<file path="src/rtl/tile_frame_renderer.sv">
// Frame rasteriser: snapshots game state on request and streams one
// 160x120 frame of pixel writes, one per clock, row-major.
module tile_frame_renderer #(
    parameter int SCREEN_W      = 160,
    parameter int SCREEN_H      = 120,
    parameter int COL_W         = 40,
    parameter int KEY_HEIGHT    = 30,
    parameter int HITBOX_TOP    = 100,
    parameter int HITBOX_BOTTOM = 110,
    parameter logic [2:0] C_BG     = 3'b111,
    parameter logic [2:0] C_TILE   = 3'b000,
    parameter logic [2:0] C_HIT    = 3'b010,
    parameter logic [2:0] C_HITBOX = 3'b100,
    parameter logic [2:0] C_GRID   = 3'b011
) (
    input  logic        clk,
    input  logic        resetn,
    input  logic        start,
    input  logic [8:0]  yoffset,
    input  logic [19:0] keys,
    input  logic [1:0]  num_hit,
    output logic [7:0]  x,
    output logic [6:0]  y,
    output logic [2:0]  colour,
    output logic        plot,
    output logic        busy,
    output logic        done
);

    localparam int KEY_ROWS = 5;

    typedef enum logic [1:0] {IDLE, SCAN, FLUSH, DONE} state_t;

    state_t      state;
    logic [7:0]  cx;
    logic [6:0]  cy;
    logic [8:0]  yoff_q;
    logic [19:0] keys_q;
    logic [1:0]  nhit_q;
    logic [1:0]  col;
    logic [2:0]  pix;
    logic        grid;
    logic        hitbox;

    always_comb begin
        col = 2'd3;
        unique case (1'b1)
            (cx < 8'(COL_W)):
                col = 2'd0;
            (cx >= 8'(COL_W) && cx < 8'(2 * COL_W)):
                col = 2'd1;
            (cx >= 8'(2 * COL_W) && cx < 8'(3 * COL_W)):
                col = 2'd2;
            default:
                col = 2'd3;
        endcase
    end

    assign grid = (cx == 8'(COL_W - 1))
               || (cx == 8'(2 * COL_W - 1))
               || (cx == 8'(3 * COL_W - 1))
               || (cx == 8'(4 * COL_W - 1));

    assign hitbox = (cy >= 7'(HITBOX_TOP))
                 && (cy < 7'(HITBOX_BOTTOM));

    // Tile rows are walked top-down so the lowest row index overrides.
    always_comb begin
        logic signed [10:0] ys;
        logic signed [10:0] top;
        logic [3:0]         row;
        ys  = $signed({4'b0000, cy});
        top = '0;
        row = '0;
        pix = C_BG;
        if (grid)
            pix = C_GRID;
        if (hitbox)
            pix = C_HITBOX;
        for (int i = KEY_ROWS - 1; i >= 0; i--) begin
            top = $signed({2'b00, yoff_q})
                - $signed(11'(KEY_HEIGHT * i));
            row = keys_q[4*i +: 4];
            if (ys >= top
                && ys < top + $signed(11'(KEY_HEIGHT))
                && row[col])
                pix = (3'(i) < {1'b0, nhit_q}) ? C_HIT : C_TILE;
        end
    end

    always_ff @(posedge clk) begin
        if (!resetn) begin
            state  <= IDLE;
            cx     <= '0;
            cy     <= '0;
            yoff_q <= '0;
            keys_q <= '0;
            nhit_q <= '0;
            x      <= '0;
            y      <= '0;
            colour <= '0;
            plot   <= 1'b0;
            busy   <= 1'b0;
            done   <= 1'b0;
        end else begin
            plot <= 1'b0;
            done <= 1'b0;
            unique case (state)
                IDLE: begin
                    if (start) begin
                        yoff_q <= yoffset;
                        keys_q <= keys;
                        nhit_q <= num_hit;
                        cx     <= '0;
                        cy     <= '0;
                        busy   <= 1'b1;
                        state  <= SCAN;
                    end
                end
                SCAN: begin
                    x      <= cx;
                    y      <= cy;
                    colour <= pix;
                    plot   <= 1'b1;
                    if (cx == 8'(SCREEN_W - 1)) begin
                        cx <= '0;
                        cy <= cy + 7'd1;
                        if (cy == 7'(SCREEN_H - 1))
                            state <= FLUSH;
                    end else begin
                        cx <= cx + 8'd1;
                    end
                end
                FLUSH: begin
                    done  <= 1'b1;
                    state <= DONE;
                end
                DONE: begin
                    busy  <= 1'b0;
                    state <= IDLE;
                end
                default: begin
                    busy  <= 1'b0;
                    state <= IDLE;
                end
            endcase
        end
    end

endmodule

</file>
<file path="config.mk">
export PLATFORM = ihp-sg13g2
export DESIGN_NAME = tile_frame_renderer
export DESIGN_NICKNAME = d
export VERILOG_FILES = /design/src/rtl/tile_frame_renderer.sv
export SDC_FILE = /design/constraint.sdc
export NUM_CORES = 1
export LEC_CHECK = 0
export BUFFER_PORTS_ARGS = -buffer_cell sg13g2_buf_4
export CAP_MARGIN = 5
export CORE_ASPECT_RATIO = 0.8
export CORE_MARGIN = 18
export CORE_UTILIZATION = 25
export CTS_BUF_LIST = sg13g2_buf_8
export DETAILED_ROUTE_END_ITERATION = 7
export PLACE_DENSITY = 0.39
export SLEW_MARGIN = 20
export SYNTH_ARGS = -nofsm -noshare
export SYNTH_HDL_FRONTEND = slang
export SYNTH_SLANG_ARGS = --single-unit
</file>
<file path="constraint.sdc">
create_clock -name clk -period 3.3 [get_ports clk]
set_clock_uncertainty 0.15 [all_clocks]
set_input_delay 0.66 -clock clk [delete_from_list [all_inputs] [get_ports clk]]
set_output_delay 0.66 -clock clk [all_outputs]
set_load 0.01 [all_outputs]
</file>
=== Word level (Yosys, flattened, before mapping) ===
Index checks and enable logic that the tools add are counted.

* Mux-type cells: 35
* Order comparisons: 21
* Reductions and logical operators: 24
* $add $sub $neg: 11
* Equality and inequality tests: 11

{| class="wikitable"
|+ Operators with widths
! kind !! count
|-
| adder 10 x 6 -> 11 bit (second input constant) || 4
|-
| < comparator 8 x 11 -> 1 bit || 4
|-
| >= comparator 8 x 10 -> 1 bit || 4
|-
| two-way mux 3 bit || 7
|-
| subtractor 9 x 7 -> 10 bit (second input constant) || 2
|-
| == test 8 x 7 -> 1 bit (second input constant) || 2
|-
| < comparator 8 x 7 -> 1 bit (second input constant) || 2
|-
| two-way mux 8 bit || 2
|-
| one-hot mux 8 bit (2 select lines) || 1
|-
| two-way mux 7 bit || 2
|-
| one-hot mux 7 bit (2 select lines) || 1
|-
| logical AND 1 bit || 13
|-
| two-way mux 2 bit || 6
|-
| adder 9 x 5 -> 10 bit (second input constant) || 1
|-
| binary-select mux 1 bit (select 2 bit) || 5
|-
| < comparator 7 x 10 -> 1 bit || 1
|-
| subtractor 9 x 5 -> 10 bit (second input constant) || 1
|-
| subtractor 9 x 6 -> 10 bit (second input constant) || 1
|-
| >= comparator 7 x 9 -> 1 bit || 1
|-
| adder 8 x 1 -> 8 bit (second input constant) || 1
|-
| == test 8 x 6 -> 1 bit (second input constant) || 1
|-
| == test 8 bit (second input constant) || 1
|-
| >= comparator 8 x 6 -> 1 bit (second input constant) || 1
|-
| >= comparator 8 x 7 -> 1 bit (second input constant) || 1
|-
| 20 further kinds || 37
|}

* Input bits: 34
* Bits in registers: 69
* Output and inout port bits: 21
* Logic and storage cells: 114

=== Longest topological paths before layout ===
* Word-level depth: 11
* Mapped depth: 13

=== Worst setup path after synthesis ===
Ideal clock, no wire load.

* Path type: register to register
* From: register yoff_q[2]
* To: register colour[1]
* Required time: 3.022 ns
* Stages on the path, launching flop included: 12
* Period minus slack after synthesis: 1.678 ns
* Path slack: 1.622 ns
* Arrival time: 1.401 ns
* Cells stage by stage: dfrbpq_1 -> buf_16 -> nand4_1 -> and2_1 -> a21oi_2 -> nand4_1 -> o21ai_1 -> nor2b_1 -> a221oi_1 -> and3_2 -> a22oi_1 -> o21ai_1

* Word-level cells in the longest chain between the ends: 10

{| class="wikitable"
|+ Ends and longest elaborated chain
! item !! line !! text
|-
| start: declaration || 37 || <nowiki>logic [8:0] yoff_q;</nowiki>
|-
| start signal: assignment || 111 || <nowiki>yoff_q <= yoffset;</nowiki>
|-
| subtractor 9 x 7 -> 10 bit || 82 || <nowiki>- $signed(11'(KEY_HEIGHT * i));</nowiki>
|-
| adder 10 x 6 -> 11 bit || 85 || <nowiki>&& ys < top + $signed(11'(KEY_HEIGHT))</nowiki>
|-
| < comparator 8 x 11 -> 1 bit || 85 ||
|-
| logical AND 1 bit || 85 ||
|-
| logical AND 1 bit || 86 || <nowiki>&& row[col])</nowiki>
|-
| two-way mux 3 bit (4 in series) || 84 || <nowiki>if (ys >= top</nowiki>
|-
| two-way mux 3 bit * || 84 ||
|-
| end signal: assignment || 123 || <nowiki>colour <= pix;</nowiki>
|-
| end: declaration || 24 || <nowiki>output logic [2:0] colour,</nowiki>
|}

Every way passes the cells marked *; elsewhere a longest branch is shown, timed or not.
A chain may end at the register's enable or synchronous reset.

=== Worst setup path after layout ===
Same ends and word-level chain as after synthesis.

==> results by group <==
GRT
  • Vias in the first global route: 4382
  • Grt ovf: 0
  • Antenna violations before repair: 0
  • Total Routing Usage GR: 5.28%
  • Pin count of the biggest net entering global routing: 17
  • First-pass GRT wire length: 28.5 mm

CTS
  • Root buffer cell: buf_8
  • H-Tree Level Count: 4
  • Clock buffer depth: 2
  • Hold-fix buffers, CTS: 0
  • Worst-Skew Late Latency: 230 ps
  • Resized cells post-CTS: 0
  • CTS sink cnt: 69
  • CTS Buf Count: 17
  • Clock transition at path regs: 30 ps
  • Postcts setup bufs: 0
  • CTS tree: done

Floorplanning
  • Row count: 42
  • Initial Utilization: 25.6%
  • Die width: 238 um
  • Die Height: 198 um
  • CORE AREA: 0.0320 mm^2
  • Die Area: 0.0471 mm^2
  • Tap Count: 0
  • I/O pins: 55

Logic synthesis
  • Synth cell types: 40
  • Mapped cell area: 0.00818 mm^2
  • Post-synth top area share: 41.3%
  • Ys Warns: 1
  • Post-Syn Area per Cell: 14.1 um^2
  • Synth Register Bits: 69
  • Syn Inst Count: 581
  • Synth area leaders: dfrbpq_1 41%, nand2_1 12%, a21oi_1 8.8%
  • Post-synthesis sequential area ratio: 41.3%
  • Synth area leader: dfrbpq_1

Power
  • Net Sw Frac: 18.6%
  • Leak: 1420 nW
  • Clock power frac: 31.8%
  • Design Power: 2.00 mW
  • Switching power: 372 uW
  • Reg power frac: 59.3%
  • Combinational share of power: 9.0%
  • Internal power: 1.63 mW
  • Peak VDD IR: 2.45 mV
  • Power Dens Cells: 208 mW/mm^2

Placement
  • Placed instance count: 692
  • Detail Placement HPWL: 14.6 mm
  • GPL Wtd Cong: 0.507
  • Pre-CTS setup slack: 1100 ps
  • Buffers added on ports: 54

Final layout
  • Area Growth Syn to Fin: 17.7%
  • Final non-filler cell total: 720
  • Ratio of cells with drive above 1 in the final layout: 11.4%
  • Final Net Count: 745
  • Filler cells: 2247
  • N_diodes: 0

Worst setup path
  • Worst Path Max Fanout: 8
  • Worst path cell trace: buf_1 > buf_1 > nand2b_1 > a21oi_1 > or4_1 > a21oi_1 > o21ai_1 > o21ai_1 > a221oi_1 > and3_2 > a22oi_1 > o21ai_1
  • CP most frequent cell: o21ai_1
  • Delay-heaviest family, CP: compound AO/OA/AOI/OAI gates
  • Crit Path Class: flip-flop to flip-flop
  • Worst setup SP type: flip-flop
  • Arr. time, crit path: 2180 ps
  • Worst path slowest cell: or4_1
  • Reg2reg setup slack: 1080 ps
  • Worst setup EP type: flip-flop
  • Worst Path Buf+Inv: 2
  • Crit-path max cell delay: 290 ps
  • Worst Path Required: 3260 ps

Drt
  • Total number of vias: 4098
  • Metal4 routed WL: 167 um
  • DR WL Metal3: 9.45 mm
  • Initial DRC count: 158
  • Wire length on Metal2: 8.46 mm
  • Wire per inst: 25.1 um
  • Vias per cell: 5.69
  • DRT Wirelength: 18.1 mm
  • Drt first pass iters: 4
  • Residual DRC: 0
  • Remaining antenna violation count: 0

Outcome
  • Outcome: complete, but fails checks
  • Failing checks: max-fanout violations

STA
  • Slew HR: 79.4%
  • Fin crit share: 67.2%
  • Endpoints failing hold: 0
  • Setup violators final: 0
  • Final WS setup: 1080 ps
  • Hold WS: 148 ps
  • Max-fanout violation count: 1
  • Setup_tns: 0 ps
  • Achievable frequency: 451 MHz
  • RSZ-0062 raised after global routing: no
  • Final Critical Period: 2220 ps
  • Fin. max-slew vios: 0
  • Worst-margin pin slew: 516 ps

Job
  • Max-cap violation count: 0

Min path
  • Worst hold path class: flip-flop to flip-flop
-- cell type report --
class	instances	area (um^2)	area share, %
Clock buffer	17	401	4.16
Timing Repair Buffer	98	1100	11.5
Sequential cell	69	3380	35.1
Inverter	17	99.8	1.04
Tie cell	69	501	5.20
Clock inverter	11	59.9	0.621
Multi-Input combinational cell	439	4090	42.4
-- worst paths after layout --
check / from / endpoint / cells after the start
setup / recovery: yoff_q[2] / colour[1] / 12
hold / removal: keys_q[16] / keys_q[16] / 2
hold reg to reg: keys_q[16] / keys_q[16] / 2
setup reg to reg: yoff_q[2] / colour[1] / 12
-- cell usage in the layout, fill, tap and decap left out, types with 8 or more instances in the layout --
| cell type | netlist | layout |
|---|---|---|
| nand2_1 | 135 | 135 |
| a21oi_1 | 79 | 79 |
| dfrbpq_1 | 69 | 69 |
| tiehi | 1 | 69 |
| buf_4 | 11 | 54 |
| nor2_1 | 44 | 44 |
| buf_1 | 25 | 44 |
| o21ai_1 | 39 | 39 |
| inv_1 | 15 | 26 |
| nand3_1 | 20 | 20 |
| buf_8 | 4 | 17 |
| a22oi_1 | 15 | 15 |
| nor2b_1 | 11 | 11 |
| nor3_1 | 11 | 11 |
| xnor2_1 | 11 | 11 |
| nand2b_1 | 11 | 11 |
| nand4_1 | 9 | 9 |
| and2_1 | 8 | 8 |
-- tightest hold or removal path: stages, from the launching register on --
cell and delay, ps:
dfrbpq_1 170, nand2_1 40, a21oi_1 50
-- per-stage QoR --
step / util [%] / area, um^2
4_1_cts: 30.1 / 9630
3_5_place_dp: 28.7 / 9170
3_3_place_gp: 28.7 / 9170
2_1_floorplan: - / 8680
6_report: 30.1 / 9630
5_1_grt: 30.1 / 9630
-- flip-flops by register name (all words and copies together), names as in the netlist --
signal and count:
busy 1, colour 3, cx 8, cy 7, done 1, keys_q 20
nhit_q 2, plot 1, state 2, x 8, y 7, yoff_q 9
-- power groups by stage --
stage / clock network [mW] / logic, mW / registers (mW)
after floorplan: 0 / 0.129 / 1.19
after global placement: 0 / 0.180 / 1.20
after detailed placement: 0 / 0.180 / 1.20
after CTS: 0.659 / 0.181 / 1.19
after global routing: 0.696 / 0.203 / 1.19
final: 0.636 / 0.179 / 1.19
-- layer usage --
layer | vias up | GRT usage [%] | share of wire, %
Metal4 | 0 | 0 | 0.92
Metal2 | 1836 | 11.1 | 47
Metal1 | 2222 | - | -
Metal3 | 40 | 10.1 | 52
Metal5 | - | 0 | 0
-- cells by family (layout without fill, tap and decap cells) --
| group | after synthesis | after routing | share of synthesized area (%) |
|---|---|---|---|
| xor+xnor | 13 | 13 | 2.31 |
| flops | 69 | 69 | 41.3 |
| mux | 7 | 7 | 2.77 |
| other cells | 1 | 69 | 0.0887 |
| buf+inv | 72 | 143 | 8.65 |
| simple gates | 271 | 271 | 27.3 |
| compound gates | 148 | 148 | 17.6 |
-- Yosys cell counts --
master and instances:
a21o_1 7, a21oi_1 79, a21oi_2 1, a221oi_1 7
a22oi_1 15, and2_1 8, and3_1 2, and3_2 1
buf_1 25, buf_16 1, buf_2 14, buf_4 11
buf_8 4, dfrbpq_1 69, inv_1 15, inv_2 1
inv_4 1, mux2_1 2, mux4_1 5, nand2_1 135
nand2b_1 11, nand2b_2 1, nand3_1 20, nand3b_1 2
nand4_1 9, nor2_1 44, nor2_2 2, nor2b_1 11
nor2b_2 1, nor3_1 11, nor3_2 1, nor4_1 2
nor4_2 2, o21ai_1 39, or2_1 4, or3_1 2
or4_1 2, tiehi 1, xnor2_1 11, xor2_1 2
Note: power is estimated with default switching activity, not from simulation.
